`src/rtl/ltssm_detect_ctrl.sv`:
```
// LTSSM Detect-phase sequencer: Quiet -> Active (Detect_req / Detect_status handshake) -> Done or retry.
// Optional retry limit (FAIL state, sticky detect_fail) is enabled by defining DETECT_RETRY_LIMIT_EN.
module ltssm_detect_ctrl #(
  parameter logic [23:0] QUIET_CYCLES  = 24'd3000000,
  parameter logic [15:0] ACTIVE_CYCLES = 16'd2500,
  parameter logic [3:0]  MAX_RETRIES   = 4'd8
) (
  input  logic       pclk,
  input  logic       reset,
  input  logic       start,
  input  logic       RxElecIdle,
  input  logic       Detect_status,
  output logic       ElecIdle_req,
  output logic       Detect_req,
  output logic       detect_done,
  output logic       detect_fail,
  output logic [2:0] det_state,
  output logic [3:0] retry_cnt
);

  typedef enum logic [2:0] {
    IDLE        = 3'd0,
    QUIET       = 3'd1,
    ACTIVE_REQ  = 3'd2,
    ACTIVE_WAIT = 3'd3,
    DONE        = 3'd4,
    FAIL        = 3'd5
  } state_t;

`ifdef DETECT_RETRY_LIMIT_EN
  localparam bit LIMIT_EN = 1'b1;
`else
  localparam bit LIMIT_EN = 1'b0;
`endif

  state_t      state_q, state_d;
  logic [23:0] quiet_cnt_q, quiet_cnt_d;
  logic [15:0] active_cnt_q, active_cnt_d;
  logic [3:0]  retry_cnt_q, retry_cnt_d;
  logic        detect_fail_q, detect_fail_d;
  logic        elec_idle_q, elec_idle_d;
  logic        detect_req_q, detect_req_d;
  logic        detect_done_q, detect_done_d;
  logic [4:0]  retry_inc;
  logic        retry_last;

  assign retry_inc  = {1'b0, retry_cnt_q} + 5'd1;
  assign retry_last = (retry_inc == {1'b0, MAX_RETRIES});

  always_comb begin
    state_d       = state_q;
    quiet_cnt_d   = quiet_cnt_q;
    active_cnt_d  = active_cnt_q;
    retry_cnt_d   = retry_cnt_q;
    detect_fail_d = detect_fail_q;

    if (!start) begin
      // Abandon whatever is in flight; only the failure flag survives.
      state_d      = IDLE;
      quiet_cnt_d  = '0;
      active_cnt_d = '0;
      retry_cnt_d  = '0;
    end else begin
      case (state_q)
        IDLE: begin
          state_d       = QUIET;
          quiet_cnt_d   = '0;
          retry_cnt_d   = '0;
          detect_fail_d = 1'b0;
        end
        QUIET: begin
          quiet_cnt_d = quiet_cnt_q + 24'd1;
          if ((quiet_cnt_q == QUIET_CYCLES - 24'd1) || !RxElecIdle) begin
            state_d = ACTIVE_REQ;
          end
        end
        ACTIVE_REQ: begin
          state_d      = ACTIVE_WAIT;
          active_cnt_d = '0;
        end
        ACTIVE_WAIT: begin
          active_cnt_d = active_cnt_q + 16'd1;
          if (Detect_status) begin
            state_d = DONE;
          end else if (active_cnt_q == ACTIVE_CYCLES - 16'd1) begin
            retry_cnt_d = (retry_cnt_q == 4'hF) ? 4'hF : retry_cnt_q + 4'd1;
            if (LIMIT_EN && retry_last) begin
              state_d       = FAIL;
              detect_fail_d = 1'b1;
            end else begin
              state_d     = QUIET;
              quiet_cnt_d = '0;
            end
          end
        end
        DONE, FAIL: state_d = state_q;
        default:    state_d = IDLE;
      endcase
    end

    // Detect_req tracks the state it belongs to; DONE outputs lag entry by one cycle.
    detect_req_d  = (state_d == ACTIVE_REQ);
    detect_done_d = start && (state_q == DONE);
    elec_idle_d   = !(start && (state_q == DONE));
  end

  always_ff @(posedge pclk or posedge reset) begin
    if (reset) begin
      state_q       <= IDLE;
      quiet_cnt_q   <= '0;
      active_cnt_q  <= '0;
      retry_cnt_q   <= '0;
      detect_fail_q <= 1'b0;
      elec_idle_q   <= 1'b1;
      detect_req_q  <= 1'b0;
      detect_done_q <= 1'b0;
    end else begin
      state_q       <= state_d;
      quiet_cnt_q   <= quiet_cnt_d;
      active_cnt_q  <= active_cnt_d;
      retry_cnt_q   <= retry_cnt_d;
      detect_fail_q <= detect_fail_d;
      elec_idle_q   <= elec_idle_d;
      detect_req_q  <= detect_req_d;
      detect_done_q <= detect_done_d;
    end
  end

  assign ElecIdle_req = elec_idle_q;
  assign Detect_req   = detect_req_q;
  assign detect_done  = detect_done_q;
  assign detect_fail  = detect_fail_q;
  assign det_state    = state_q;
  assign retry_cnt    = retry_cnt_q;

endmodule

```
`config.mk`:
```
export PLATFORM = ihp-sg13g2
export DESIGN_NAME = ltssm_detect_ctrl
export DESIGN_NICKNAME = d
export VERILOG_FILES = /design/src/rtl/ltssm_detect_ctrl.sv
export SDC_FILE = /design/constraint.sdc
export NUM_CORES = 1
export LEC_CHECK = 0
export CORE_UTILIZATION = 35
export DETAILED_ROUTE_END_ITERATION = 7
export DONT_BUFFER_PORTS = 1
export HOLD_SLACK_MARGIN = 0.15
export PLACE_DENSITY_LB_ADDON = 0.05
export SLEW_MARGIN = 10
export SYNTH_ARGS = -nofsm -noshare
export SYNTH_HDL_FRONTEND = slang
export SYNTH_SLANG_ARGS = --single-unit
```
`constraint.sdc`:
```
create_clock -name pclk -period 2.7 [get_ports pclk]
set_input_delay 0 -clock pclk [delete_from_list [all_inputs] [get_ports pclk]]
set_output_delay 0 -clock pclk [all_outputs]
set_load 0.005 [all_outputs]
```
`ihp-sg13g2_excerpts/config.mk`:
```
# Some lines of ihp-sg13g2/config.mk
# A value set with ?= is a default, which the design's own settings replace.
export DONT_USE_CELLS += \
sg13g2_lgcp_1 \
sg13g2_sighold \
sg13g2_slgcp_1 \
sg13g2_dfrbp_2
export IO_PLACER_V ?= Metal2
export IO_PLACER_H ?= Metal3
export CORE_MARGIN ?= 17.5
export PLACE_DENSITY ?= 0.65
export MIN_ROUTING_LAYER    ?= Metal2
export MAX_ROUTING_LAYER    ?= Metal5
```
`ihp-sg13g2_excerpts/tech.lef`:
```
# Some lines of ihp-sg13g2/lef/sg13g2_tech.lef
LAYER Metal2
  TYPE ROUTING ;
  DIRECTION VERTICAL ;
  PITCH 0.48 ;
  WIDTH 0.20 ;
END Metal2
LAYER Metal3
  TYPE ROUTING ;
  DIRECTION HORIZONTAL ;
  PITCH 0.42 ;
  WIDTH 0.20 ;
END Metal3
LAYER Metal4
  TYPE ROUTING ;
  DIRECTION VERTICAL ;
  PITCH 0.48 ;
  WIDTH 0.20 ;
END Metal4
LAYER Metal5
  TYPE ROUTING ;
  DIRECTION HORIZONTAL ;
  PITCH 0.42 ;
  WIDTH 0.20 ;
END Metal5
# Some lines of ihp-sg13g2/lef/sg13g2_stdcell.lef
SITE CoreSite
  CLASS CORE ;
  SIZE 0.48 BY 3.78 ;
END CoreSite
```
`ihp-sg13g2_excerpts/setRC.tcl`:
```
# Some lines of ihp-sg13g2/setRC.tcl
# kohm/um and pF/um, for estimates until the routed wires are extracted.
set_layer_rc -layer Metal2 -resistance 2.53519E-03 -capacitance 1.69121E-04
set_layer_rc -layer Metal3 -resistance 1.54329E-03 -capacitance 1.82832E-04
set_layer_rc -layer Metal4 -resistance 6.31424E-04 -capacitance 1.66454E-04
set_layer_rc -layer Metal5 -resistance 6.84051E-04 -capacitance 8.57431E-05
set_wire_rc -signal -resistance 2.07259E-03 -capacitance 1.73072E-04
set_wire_rc -clock -resistance 2.48603E-03 -capacitance 1.44812E-04
```
`ihp-sg13g2_excerpts/cells.lib`:
```
/* An excerpt, not the whole library; the values are those that the flow read. Cells: for some kinds
   of gate, the type with the most instances after synthesis of run 1. Some cells of the worst setup
   path after layout of run 1 are included. Some of that path's arcs have their delay table, with
   only the index points near the path's slews and loads. Where several tables fit an arc's edges,
   the slowest sets its delay; tables that set no delay on this path are left out. Everything else
   is left out. */
/* ihp-sg13g2/lib/sg13g2_stdcell_typ_1p20V_25C.lib */
library (sg13g2_stdcell_typ_1p20V_25C) {
  delay_model : table_lookup;
  capacitive_load_unit (1,pf);
  leakage_power_unit : "1pW";
  time_unit : "1ns";
  voltage_unit : "1V";
  nom_temperature : 25;
  nom_voltage : 1.2;
  operating_conditions (sg13g2_stdcell_typ_1p20V_25C) {
    process : 1;
    temperature : 25;
    voltage : 1.2;
  }
  lu_table_template (TIMING_DELAY_7x7ds1) {
    variable_1 : input_net_transition;
    variable_2 : total_output_net_capacitance;
  }
  cell (sg13g2_a21o_1) {
    area : 12.7008;
    pin (X) {
      direction : "output";
      function : "((A1*A2)+B1)";
      max_capacitance : 0.3;
      timing () {
        related_pin : "A1";
        timing_sense : positive_unate;
        timing_type : combinational;
        when : "!B1";
        cell_rise (TIMING_DELAY_7x7ds1) {
          index_1 ("0.174, 0.3294, 0.6408");
          index_2 ("0.0234, 0.039");
          values ( \
            "0.214006, 0.258032", \
            "0.252822, 0.297045", \
            "0.310828, 0.354629" \
          );
        }
      }
    }
    pin (A1) {
      direction : "input";
      capacitance : 0.00271758;
    }
    pin (A2) {
      direction : "input";
      capacitance : 0.00280734;
    }
    pin (B1) {
      direction : "input";
      capacitance : 0.00263163;
    }
  }
  cell (sg13g2_a21oi_1) {
    area : 9.072;
    cell_leakage_power : 114.477;
    pin (Y) {
      direction : "output";
      function : "!((A1*A2)+B1)";
      max_capacitance : 0.3;
    }
    pin (A1) {
      direction : "input";
      capacitance : 0.00301392;
    }
    pin (A2) {
      direction : "input";
      capacitance : 0.00304949;
    }
    pin (B1) {
      direction : "input";
      capacitance : 0.00287829;
    }
  }
  cell (sg13g2_buf_1) {
    area : 7.2576;
    pin (X) {
      direction : "output";
      function : "A";
      max_capacitance : 0.3;
      timing () {
        related_pin : "A";
        timing_sense : positive_unate;
        timing_type : combinational;
        cell_rise (TIMING_DELAY_7x7ds1) {
          index_1 ("0.0966, 0.174");
          index_2 ("0.039, 0.0648, 0.108");
          values ( \
            "0.192875, 0.26469, 0.385024", \
            "0.214343, 0.286279, 0.406452" \
          );
        }
      }
    }
    pin (A) {
      direction : "input";
      capacitance : 0.00226339;
    }
  }
  cell (sg13g2_dfrbpq_1) {
    area : 48.9888;
    cell_leakage_power : 510.516;
    pin (Q) {
      direction : "output";
      function : "IQ";
      max_capacitance : 0.3;
      timing () {
        related_pin : "CLK";
        timing_sense : non_unate;
        timing_type : rising_edge;
        cell_rise (TIMING_DELAY_7x7ds1) {
          index_1 ("0.0186, 0.0966");
          index_2 ("0.001, 0.0234, 0.039");
          values ( \
            "0.156312, 0.221556, 0.264872", \
            "0.193883, 0.259702, 0.303134" \
          );
        }
      }
    }
    pin (CLK) {
      direction : "input";
      capacitance : 0.00276968;
    }
    pin (D) {
      direction : "input";
      capacitance : 0.00141962;
    }
    pin (RESET_B) {
      direction : "input";
      capacitance : 0.00508666;
    }
    ff (IQ,IQN) {
      clear : "RESET_B'";
      clocked_on : "CLK";
      next_state : "D";
    }
  }
  cell (sg13g2_mux2_1) {
    area : 18.144;
    pin (X) {
      direction : "output";
      function : "(!S*A0)+(S*A1)";
      max_capacitance : 0.3;
      timing () {
        related_pin : "S";
        timing_sense : negative_unate;
        timing_type : combinational;
        when : "(A0 * !A1)";
        cell_fall (TIMING_DELAY_7x7ds1) {
          index_1 ("0.0966, 0.174, 0.3294");
          index_2 ("0.001, 0.0234");
          values ( \
            "0.171992, 0.237997", \
            "0.193266, 0.259153", \
            "0.223782, 0.289763" \
          );
        }
      }
    }
    pin (A0) {
      direction : "input";
      capacitance : 0.00278055;
    }
    pin (A1) {
      direction : "input";
      capacitance : 0.00288461;
    }
    pin (S) {
      direction : "input";
      capacitance : 0.00505031;
    }
  }
  cell (sg13g2_nand3_1) {
    area : 9.072;
    cell_leakage_power : 87.1848;
    pin (Y) {
      direction : "output";
      function : "!(A*B*C)";
      max_capacitance : 0.3;
    }
    pin (A) {
      direction : "input";
      capacitance : 0.00287977;
    }
    pin (B) {
      direction : "input";
      capacitance : 0.00300949;
    }
    pin (C) {
      direction : "input";
      capacitance : 0.00297917;
    }
  }
  cell (sg13g2_o21ai_1) {
    area : 9.072;
    cell_leakage_power : 126.64;
    pin (Y) {
      direction : "output";
      function : "!((A1+A2)*B1)";
      max_capacitance : 0.3;
    }
    pin (A1) {
      direction : "input";
      capacitance : 0.00337155;
    }
    pin (A2) {
      direction : "input";
      capacitance : 0.0033406;
    }
    pin (B1) {
      direction : "input";
      capacitance : 0.00320963;
    }
  }
}
```
The excerpt's cells in the synthesized netlist of run 1.
Instances and area: dfrbpq_1 (count 50, total area 2449.4 um2); o21ai_1 (count 39, total area 353.8 um2); a21oi_1 (count 36, total area 326.6 um2); nand3_1 (count 30, total area 272.2 um2); a21o_1 (count 8, total area 101.6 um2); buf_1 (count 7, total area 50.8 um2); mux2_1 (count 5, total area 90.7 um2); types not in the excerpt (25) (count 156, total area 1587.6 um2); total (count 331, total area 5232.7 um2).

Slew, load and delay along the final worst setup path of run 1. Extracted parasitics: loads include the wires, and delays are computed at the effective capacitance, not at the whole load.

Path kind: reg-to-reg. Launch clock arrival: 0.2356 ns.

Arc by arc: dfrbpq_1 (timing arc CLK -> Q, edges rise -> rise, wire delay to the input 0.0000 ns, slew at the input 0.0512 ns, fanout 5, output load 0.0222 pF, cell delay 0.2339 ns, output arrival 0.4695 ns); nand4_1 (timing arc B -> Y, edges rise -> fall, wire delay to the input 0.0002 ns, slew at the input 0.0972 ns, fanout 4, output load 0.0249 pF, cell delay 0.2929 ns, output arrival 0.7626 ns); nor4_2 (timing arc C -> Y, edges fall -> rise, wire delay to the input 0.0004 ns, slew at the input 0.2953 ns, fanout 3, output load 0.0152 pF, cell delay 0.2438 ns, output arrival 1.0068 ns); a21o_1 (timing arc A1 -> X, edges rise -> rise, wire delay to the input 0.0002 ns, slew at the input 0.2058 ns, fanout 8, output load 0.0322 pF, cell delay 0.2466 ns, output arrival 1.2536 ns); and2_1 (timing arc B -> X, edges rise -> rise, wire delay to the input 0.0006 ns, slew at the input 0.1400 ns, fanout 7, output load 0.0290 pF, cell delay 0.1994 ns, output arrival 1.4535 ns); buf_1 (timing arc A -> X, edges rise -> rise, wire delay to the input 0.0002 ns, slew at the input 0.1269 ns, fanout 8, output load 0.0455 pF, cell delay 0.2188 ns, output arrival 1.6725 ns); mux2_1 (timing arc S -> X, edges rise -> fall, wire delay to the input 0.0008 ns, slew at the input 0.1902 ns, fanout 1, output load 0.0017 pF, cell delay 0.1984 ns, output arrival 1.8717 ns).

Arrival time: 1.8717 ns. Required time: 2.8189 ns. Setup slack: 0.9472 ns.

==> results of run 1 <==
==> state kept, by name, indices dropped and copies added, names as in the netlist <==
| register | cells |
|---|---|
| Detect_req | 1 |
| detect_done | 1 |
| active_cnt_q | 16 |
| quiet_cnt_q | 24 |
| retry_cnt | 4 |
| det_state | 3 |
| ElecIdle_req | 1 |
==> metrics by stage <==
step | worst slack [ps] | utilization [%] | hold WS [ps] | power, mW | cells
floorplan | 1380 | - | 83.0 | 1.12 | 331
global placement | 1000 | 36.0 | 106 | 1.13 | 337
detailed placement | 944 | 36.0 | 108 | 1.13 | 337
CTS | 931 | 37.8 | 160 | 1.44 | 358
global route | 786 | 37.8 | 196 | 1.48 | 358
finish | 947 | 37.8 | 167 | 1.42 | 358
==> cell usage in the layout, fill, tap and decap left out, drive strengths merged <==
cell and instances:
nand4 18, and2 5, or3 5, o21ai 39, and4 3, or2 3
inv 23, dfrbpq 50, nor2b 4, nand3b 4, nand2 18, a21o 8
nor2 27, dlygate4sd3 6, nand3 30, buf 31, nor3 10, nor4 8
mux2 5, nand2b 8, xor2 7, a22oi 1, and3 2, or4 3
a21oi 37, a221oi 2, tielo 1
==> cell families after synthesis <==
| logic type | synth area share (%) |
|---|---|
| xor+xnor | 1.94 |
| simple gates | 26.8 |
| buf+inv | 6.59 |
| flops | 46.8 |
| other cells | 0.139 |
| mux | 1.73 |
| compound gates | 16.0 |
==> critical path: cells and delay by family, from the launching register on <==
| family | cells | cell delay, ps |
|---|---|---|
| compound gates | 1 | 250 |
| buf+inv | 1 | 220 |
| simple gates | 3 | 730 |
| mux | 1 | 200 |
| flops | 1 | 230 |
==> worst max-delay path by stage <==
| stage | startpoint | end | slack (ps) |
|---|---|---|---|
| after floorplan | active_cnt_q[6]$_DFFE_PP0P_ | retry_cnt[0]$_DFFE_PP0P_ | 1380 |
| after global placement | active_cnt_q[1]$_DFFE_PP0P_ | retry_cnt[0]$_DFFE_PP0P_ | 1000 |
| after detailed placement | active_cnt_q[6]$_DFFE_PP0P_ | retry_cnt[0]$_DFFE_PP0P_ | 940 |
| after CTS | active_cnt_q[1]$_DFFE_PP0P_ | retry_cnt[0]$_DFFE_PP0P_ | 930 |
| after global routing | active_cnt_q[1]$_DFFE_PP0P_ | retry_cnt[0]$_DFFE_PP0P_ | 790 |
| final | active_cnt_q[1]$_DFFE_PP0P_ | retry_cnt[0]$_DFFE_PP0P_ | 950 |
==> layer usage <==
metal,GRT usage (%),vias to the layer above,part of all wire (%)
Metal1,-,1275,-
Metal2,12.6,1104,48
Metal3,10.2,23,51
Metal4,0,0,0.75
Metal5,0,-,0
==> layout make-up <==
| class | instances | area (um2) |
|---|---|---|
| Multi-Input combinational cell | 247 | 2430 |
| Timing Repair Buffer | 28 | 259 |
| Tie cell | 1 | 7.26 |
| Clock inverter | 6 | 32.7 |
| Clock buffer | 9 | 131 |
| Inverter | 17 | 92.5 |
| Sequential cell | 50 | 2450 |
| Fill cell | 927 | 8880 |
==> power breakdown <==
group / internal [mW] / switching (mW) / total (mW)
Clock: 0.130 / 0.178 / 0.309
Combinational: 0.0292 / 0.0584 / 0.0876
Sequential: 1.02 / 0.0128 / 1.03
==> impl_metrics.tcl, run 1 <==
set metrics [dict create \
    rows 31 \
    cts-root-buf "buf_4" \
    antenna_cells 0 \
    setup_viol 0 \
    syn-instance-count 331 \
    cts_setup_buffers 0 \
    period_minus_slack_ps 1750 \
    antenna_found_initial 0 \
    nets 359 \
    slowest_delay_ps 290 \
    period_share_pct 64.9 \
    p_per_area_nw_per_um2 264 \
    cts_buffers 9 \
    grt_max_degree 9 \
    grt_pass1_wl_um 16100 \
    die_h_um 157 \
    synth_top_area_cell "dfrbpq_1" \
    start_util_pct 36.6 \
    hold_start "Detect_status" \
    grt_pass1_vias 2564 \
    critPathMaxFanout 8 \
    dpl_cell_area_um2 5140 \
    critPathLaunchType "register" \
    drc 0 \
    power.leakage_nw 568 \
    rr_worst_depth 6 \
    ys_seq_area_share_pct 46.8 \
    gp_congestion 0.491 \
    hpwlAfterDp_um 7050 \
    core_area_um2 14300 \
    drive_above_1_share_pct 3.63 \
    die_w_um 157 \
    postRouteAntennaNets 0 \
    fin_skew_ps 9.02 \
    taps 0 \
    first_pass_iters 4 \
    cts_tree "done" \
    yosys-top-cells-area "dfrbpq_1 (47%), o21ai_1 (6.8%), a21oi_1 (6.2%)" \
    dieArea_um2 24700 \
    worstSetupPathType "reg2reg" \
    drv_fanout 0 \
    routed_wl_um 9550 \
    wl_metal4_um 72 \
    synth-seq-cells 50 \
    cts_max_level 3 \
    synth_area_um2 5230 \
    tightest_slew_ps 525 \
    via_count 2402 \
    r2r-start "active_cnt_q[1]$_DFFE_PP0P_" \
    relSlewSlack_pct 79.1 \
    min_to "quiet_cnt_q[4]$_DFFE_PP0P_" \
    finalSetupTns_ps 0 \
    cp-end-kind "register" \
    drt_iter0_markers 97 \
    wl_per_cell_um 26.7 \
    fin_area_um2 5400 \
    irDropWorstVdd_mv 2.10 \
    fmax_mhz 571 \
    synth_ff_type "dfrbpq_1" \
    path_clk_slew_ps 50 \
    drv_slew 0 \
    yosys-top-cells-count "dfrbpq_1 (50), o21ai_1 (39), a21oi_1 (36)" \
    wl_metal3_um 4860 \
    drv_cap 0 \
    hp-class "in2reg" \
    hold_viol 0 \
    synth_top_area_share_pct 46.8 \
    slowest_stage "nand4_1" \
    required_ps 2820 \
    synth_area_per_cell_um2 15.8 \
    crit_chain "nand4_1 -> nor4_2 -> a21o_1 -> and2_1 -> buf_1 -> mux2_1" \
    arrival_ps 1870 \
    hold_path_depth 4 \
    clk_latency_ps 240 \
    reg2reg_to "retry_cnt[0]$_DFFE_PP0P_" \
    io-pin-count 16 \
    synth_most_common_cell "dfrbpq_1" \
    portBuffers 0 \
    status "finished, final reports clean" \
    ys_types 32 \
    cts_sinks 50 \
    r2r_slack_ps 950 \
    ys_warn_count 1 \
    ctsHoldBuffers 6 \
    cts_buffer_depth 2 \
    cts_resized 0 \
    vias_per_cell 6.71 \
    wl_metal2_um 4610 \
    grt_usage_pct 5.64 \
    rsz0062_at_grt "no" \
    syn_nets 336 \
    overflow 0 \
    area_growth_pct 3.26 \
]
Power figures use the tool's default switching activity.
==> run 2: changes to the inputs <==
clock period = 1.4 ns   (was 2.7 ns; I/O delays follow)
==> impl_metrics.tcl, run 2 (synthesis gave the netlist of run 1 again) <==
set metrics [dict create \
    hpwlAfterDp_um 7510 \
    cts_tree "done" \
    status "finished, final reports clean" \
    wl_per_cell_um 25.3 \
    dp_slack_ps 13.7 \
    io-pin-count 16 \
    relSlewSlack_pct 90.1 \
    cts_max_level 3 \
    via_count 2522 \
    grt_pass1_vias 2643 \
    cts_buffers 9 \
    portBuffers 0 \
    drv_cap 0 \
    cts-root-buf "buf_4" \
    grt_max_degree 9 \
    postRouteAntennaNets 0 \
    start_util_pct 36.6 \
    setup_ws_ps 84.7 \
    power.leakage_nw 546 \
    setup_viol 0 \
    crit_buf_inv 3 \
    r2r-start "active_cnt_q[0]$_DFFE_PP0P_" \
    cts_sinks 50 \
    hp-class "in2reg" \
    startpoint "active_cnt_q[0]$_DFFE_PP0P_" \
    final_cell_mix "dfrbpq_1 (49), buf_1 (48), o21ai_1 (39)" \
    antenna_cells 0 \
    antenna_found_initial 0 \
    routed_wl_um 10100 \
    path_depth 8 \
    drive_above_1_share_pct 9.25 \
    p_per_area_nw_per_um2 477 \
    dieArea_um2 24700 \
    rr_worst_depth 8 \
    power.total_mw 2.78 \
    die_w_um 157 \
    regMostFlops "quiet_cnt_q" \
    wl_metal2_um 4660 \
    largest_reg_flops 24 \
    cp-end-kind "register" \
    drv_fanout 0 \
    grt_usage_pct 5.84 \
    nets 401 \
    critPathLaunchType "register" \
    fin_skew_ps 7.35 \
    final_common_cell "dfrbpq_1" \
    grt_pass1_wl_um 16500 \
    clk_latency_ps 240 \
    die_h_um 157 \
    slowest_delay_ps 190 \
    wl_metal3_um 5360 \
    core_area_um2 14300 \
    period_share_pct 93.9 \
    crit_path_frequent_cell "nand4_1" \
    drc 0 \
    rows 31 \
    fmax_mhz 760 \
    cts_buffer_depth 2 \
    hold_viol 0 \
    wl_metal4_um 89 \
    drt_iter0_markers 98 \
    worstSetupPathType "reg2reg" \
    crit_chain "nand4_1 -> buf_2 -> nor4_2 -> a21o_1 -> buf_4 -> buf_1 -> nand4_1 -> a21oi_1" \
    path_clk_slew_ps 50 \
    gp_congestion 0.485 \
    critPathTopFamily "simple AND/OR/NAND/NOR gates" \
    reg2reg_to "quiet_cnt_q[9]$_DFFE_PP0P_" \
    r2r_slack_ps 80 \
    endpoint "quiet_cnt_q[9]$_DFFE_PP0P_" \
    vias_per_cell 6.31 \
    area_growth_pct 11.2 \
    taps 0 \
    drv_slew 0 \
    tightest_slew_ps 247 \
    critPathMaxFanout 7 \
    arrival_ps 1430 \
    required_ps 1510 \
    hold_path_depth 4 \
    first_pass_iters 4 \
    overflow 0 \
    slowest_stage "dfrbpq_1" \
    irDropWorstVdd_mv 3.97 \
    period_minus_slack_ps 1320 \
]
[run 2: cell types whose count changed in the layout (fill, tap and decap cells not counted), sizes merged]
cell and change:
buf +44, dlygate4sd3 -2
[run 2: power by group]
| group | internal, mW | switching (mW) |
|---|---|---|
| combinational | 0.0866 | 0.135 |
| sequential | 1.96 | 0.0129 |
| clock | 0.250 | 0.332 |
[run 2: what timing repair did]
| action | 4_1_cts | 5_1_grt |
|---|---|---|
| hold endpoints to repair | 21 | 0 |
| hold buffers | 4 | 0 |
| setup buffers | 0 | 11 |
| setup endpoints to repair | 0 | 27 |
| resized for setup | 0 | 12 |
[run 2: layer usage]
layer / part of all wire (%) / GRT usage [%]
Metal2: 46 / 12.2
Metal3: 53 / 11.2
Metal4: 0.88 / 0
Metal5: 0 / 0
[run 2: tightest hold or removal path: cells and delay by family]
kind	cells	cell delay, ps
and+or+nand+nor	2	130
AOI/OAI and AO/OA	2	250
[run 2: worst min path at each step]
stage / to / start / slack [ps]
2_1_floorplan: Detect_req$_DFF_PP0_ / RxElecIdle / 80
3_3_place_gp: Detect_req$_DFF_PP0_ / RxElecIdle / 100
3_5_place_dp: Detect_req$_DFF_PP0_ / RxElecIdle / 110
4_1_cts: quiet_cnt_q[4]$_DFFE_PP0P_ / Detect_status / 190
5_1_grt: Detect_req$_DFF_PP0_ / RxElecIdle / 220
6_report: quiet_cnt_q[0]$_DFFE_PP0P_ / Detect_status / 200
[run 2: final cells by class]
| class | count | area, um2 |
|---|---|---|
| multi-input cells | 247 | 2460 |
| clock inverters | 6 | 32.7 |
| tie cells | 1 | 7.26 |
| flip-flops and latches | 50 | 2450 |
| clock buffers | 9 | 131 |
| fillers | 915 | 8470 |
| inverters | 17 | 92.5 |
| repair buffers | 70 | 642 |
[run 2: stage by stage]
stage / hold WS, ps / instances / TNS, ps / utilization [%] / cell area [um2]
floorplan: 83.0 / 331 / 0 / - / 5230
finish: 204 / 400 / 0 / 40.7 / 5820
detailed placement: 107 / 370 / 0 / 38.1 / 5440
global placement: 104 / 370 / 0 / 38.1 / 5440
global route: 216 / 400 / -50.6 / 40.7 / 5820
CTS: 195 / 389 / 0 / 39.7 / 5670
==> run 3: changes to the inputs <==
--- a/config.mk
+++ b/config.mk
@@ -9,4 +9,5 @@
 export DETAILED_ROUTE_END_ITERATION = 7
 export DONT_BUFFER_PORTS = 1
+export GPL_TIMING_DRIVEN = 0
 export HOLD_SLACK_MARGIN = 0.15
 export PLACE_DENSITY_LB_ADDON = 0.05
==> constraint.sdc (replaced) <==
create_clock -name pclk -period 1.4 [get_ports pclk]
set_input_delay 0.07 -clock pclk [delete_from_list [all_inputs] [get_ports pclk]]
set_output_delay 0.07 -clock pclk [all_outputs]
set_load 0.005 [all_outputs]
==> impl_metrics.tcl, run 3 (synthesis gave the netlist of run 1 again) <==
set metrics [dict create \
    taps 0 \
    slowest_delay_ps 220 \
    grt_pass1_wl_um 17900 \
    rsz0062_at_grt "yes" \
    cts_tree "done" \
    wl_metal2_um 5150 \
    fin_hold_ws_ps 169 \
    fin_util_pct 43.4 \
    vias_per_cell 6.42 \
    fmax_mhz 747 \
    die_h_um 157 \
    cp-end-kind "register" \
    cts_buffers 9 \
    wl_metal4_um 358 \
    start_util_pct 36.6 \
    wl_metal3_um 5710 \
    final_common_cell "buf_1" \
    portBuffers 0 \
    drv_fanout 0 \
    critPathLaunchType "register" \
    setup_ws_ps 61.6 \
    grt_usage_pct 6.41 \
    antenna_found_initial 0 \
    hold_viol 0 \
    dp_slack_ps -379 \
    drv_cap 0 \
    die_w_um 157 \
    postRouteAntennaNets 0 \
    fin_cells 415 \
    period_minus_slack_ps 1340 \
    critPathMaxFanout 8 \
    fin_skew_ps 5.76 \
    status "finished, final reports clean" \
    relSlewSlack_pct 89.8 \
    required_ps 1530 \
    drive_above_1_share_pct 16.6 \
    period_share_pct 95.6 \
    crit_buf_inv 4 \
    gp_congestion 0.488 \
    cts-root-buf "buf_4" \
    path_clk_slew_ps 50 \
    arrival_ps 1460 \
    overflow 0 \
    drc 0 \
    area_growth_pct 18.6 \
    p_per_area_nw_per_um2 462 \
    antenna_cells 0 \
    final_cell_mix "buf_1 (54), dfrbpq_1 (39), o21ai_1 (39)" \
    rows 31 \
    core_area_um2 14300 \
    regMostFlops "quiet_cnt_q" \
    via_count 2664 \
    critPathTopFamily "buffers and inverters" \
    grt_max_degree 10 \
    cts_buffer_depth 2 \
    irDropWorstVdd_mv 4.13 \
    dp_cells 352 \
    io-pin-count 16 \
    drt_iter0_markers 145 \
    hpwlAfterDp_um 7960 \
    first_pass_iters 4 \
    fillers 911 \
    clk_latency_ps 240 \
    cts_max_level 3 \
    crit_chain "nand4_1 -> buf_2 -> nor4_2 -> buf_1 -> a21oi_2 -> buf_8 -> buf_16 -> nor3_2 -> mux2_1" \
    slowest_stage "dfrbpq_2" \
    nets 416 \
    cts_sinks 50 \
    dieArea_um2 24700 \
    grt_pass1_vias 2736 \
    drv_slew 0 \
    power.leakage_nw 528 \
    tightest_slew_ps 256 \
    worstSetupPathType "reg2reg" \
    largest_reg_flops 24 \
    routed_wl_um 11200 \
    wl_per_cell_um 27.0 \
    setup_viol 0 \
    hp-class "in2reg" \
]
## run 3: what timing repair did
action,CTS,global route
setup buffers,28,27
gates resized for setup,41,26
hold endpoints to repair,10,0
hold buffers,3,0
setup endpoints to repair,43,43
pin swaps,10,24
## run 3: final timing paths
kind	startpoint	endpoint	slack, ps	depth (start not counted)
min in group asynchronous	reset	active_cnt_q[2]$_DFFE_PP0P_	300	3
setup reg to reg	active_cnt_q[1]$_DFFE_PP0P_	quiet_cnt_q[4]$_DFFE_PP0P_	60	9
hold / removal	start	retry_cnt[1]$_DFFE_PP0P_	170	5
setup / recovery	active_cnt_q[1]$_DFFE_PP0P_	quiet_cnt_q[4]$_DFFE_PP0P_	60	9
max in group asynchronous	reset	active_cnt_q[6]$_DFFE_PP0P_	760	4
hold reg to reg	active_cnt_q[7]$_DFFE_PP0P_	active_cnt_q[7]$_DFFE_PP0P_	290	1
## run 3: per-layer routing
layer,share of wire (%),vias up,GRT usage (%)
Metal3,51,45,11.4
Metal5,0,-,0
Metal1,-,1396,-
Metal2,46,1223,14.6
Metal4,3.2,0,0
## run 3: layout make-up
cell class	instances	area, um2	area share, %
Multi-Input combinational cell	247	2520	40.6
Sequential cell	50	2470	39.8
Timing Repair Buffer	72	720	11.6
Buffer	13	234	3.77
Clock buffer	9	131	2.10
Inverter	17	92.5	1.49
Clock inverter	6	32.7	0.526
Tie cell	1	7.26	0.117
## run 3: power breakdown
part           internal [mW]  switching (mW)
logic                  0.135           0.140
registers               1.96          0.0264
clock network          0.251           0.351
total                   2.35           0.517
## run 3: per-stage QoR
| stage | total power, mW | TNS [ps] | cell area [um2] |
|---|---|---|---|
| 2_1_floorplan | 2.16 | 0 | 5230 |
| 3_3_place_gp | 2.21 | -11570 | 5230 |
| 3_5_place_dp | 2.23 | -9330 | 5390 |
| 4_1_cts | 2.89 | -64.0 | 6010 |
| 5_1_grt | 2.97 | -124 | 6210 |
| 6_report | 2.87 | 0 | 6210 |
## run 3: worst register-to-register path: stages (launching register included)
cell and delay, ps:
dfrbpq_2 220, nand4_1 90, buf_2 110, nor4_2 150, buf_1 120, a21oi_2 100, buf_8 110, buf_16 80
nor3_2 80, mux2_1 170
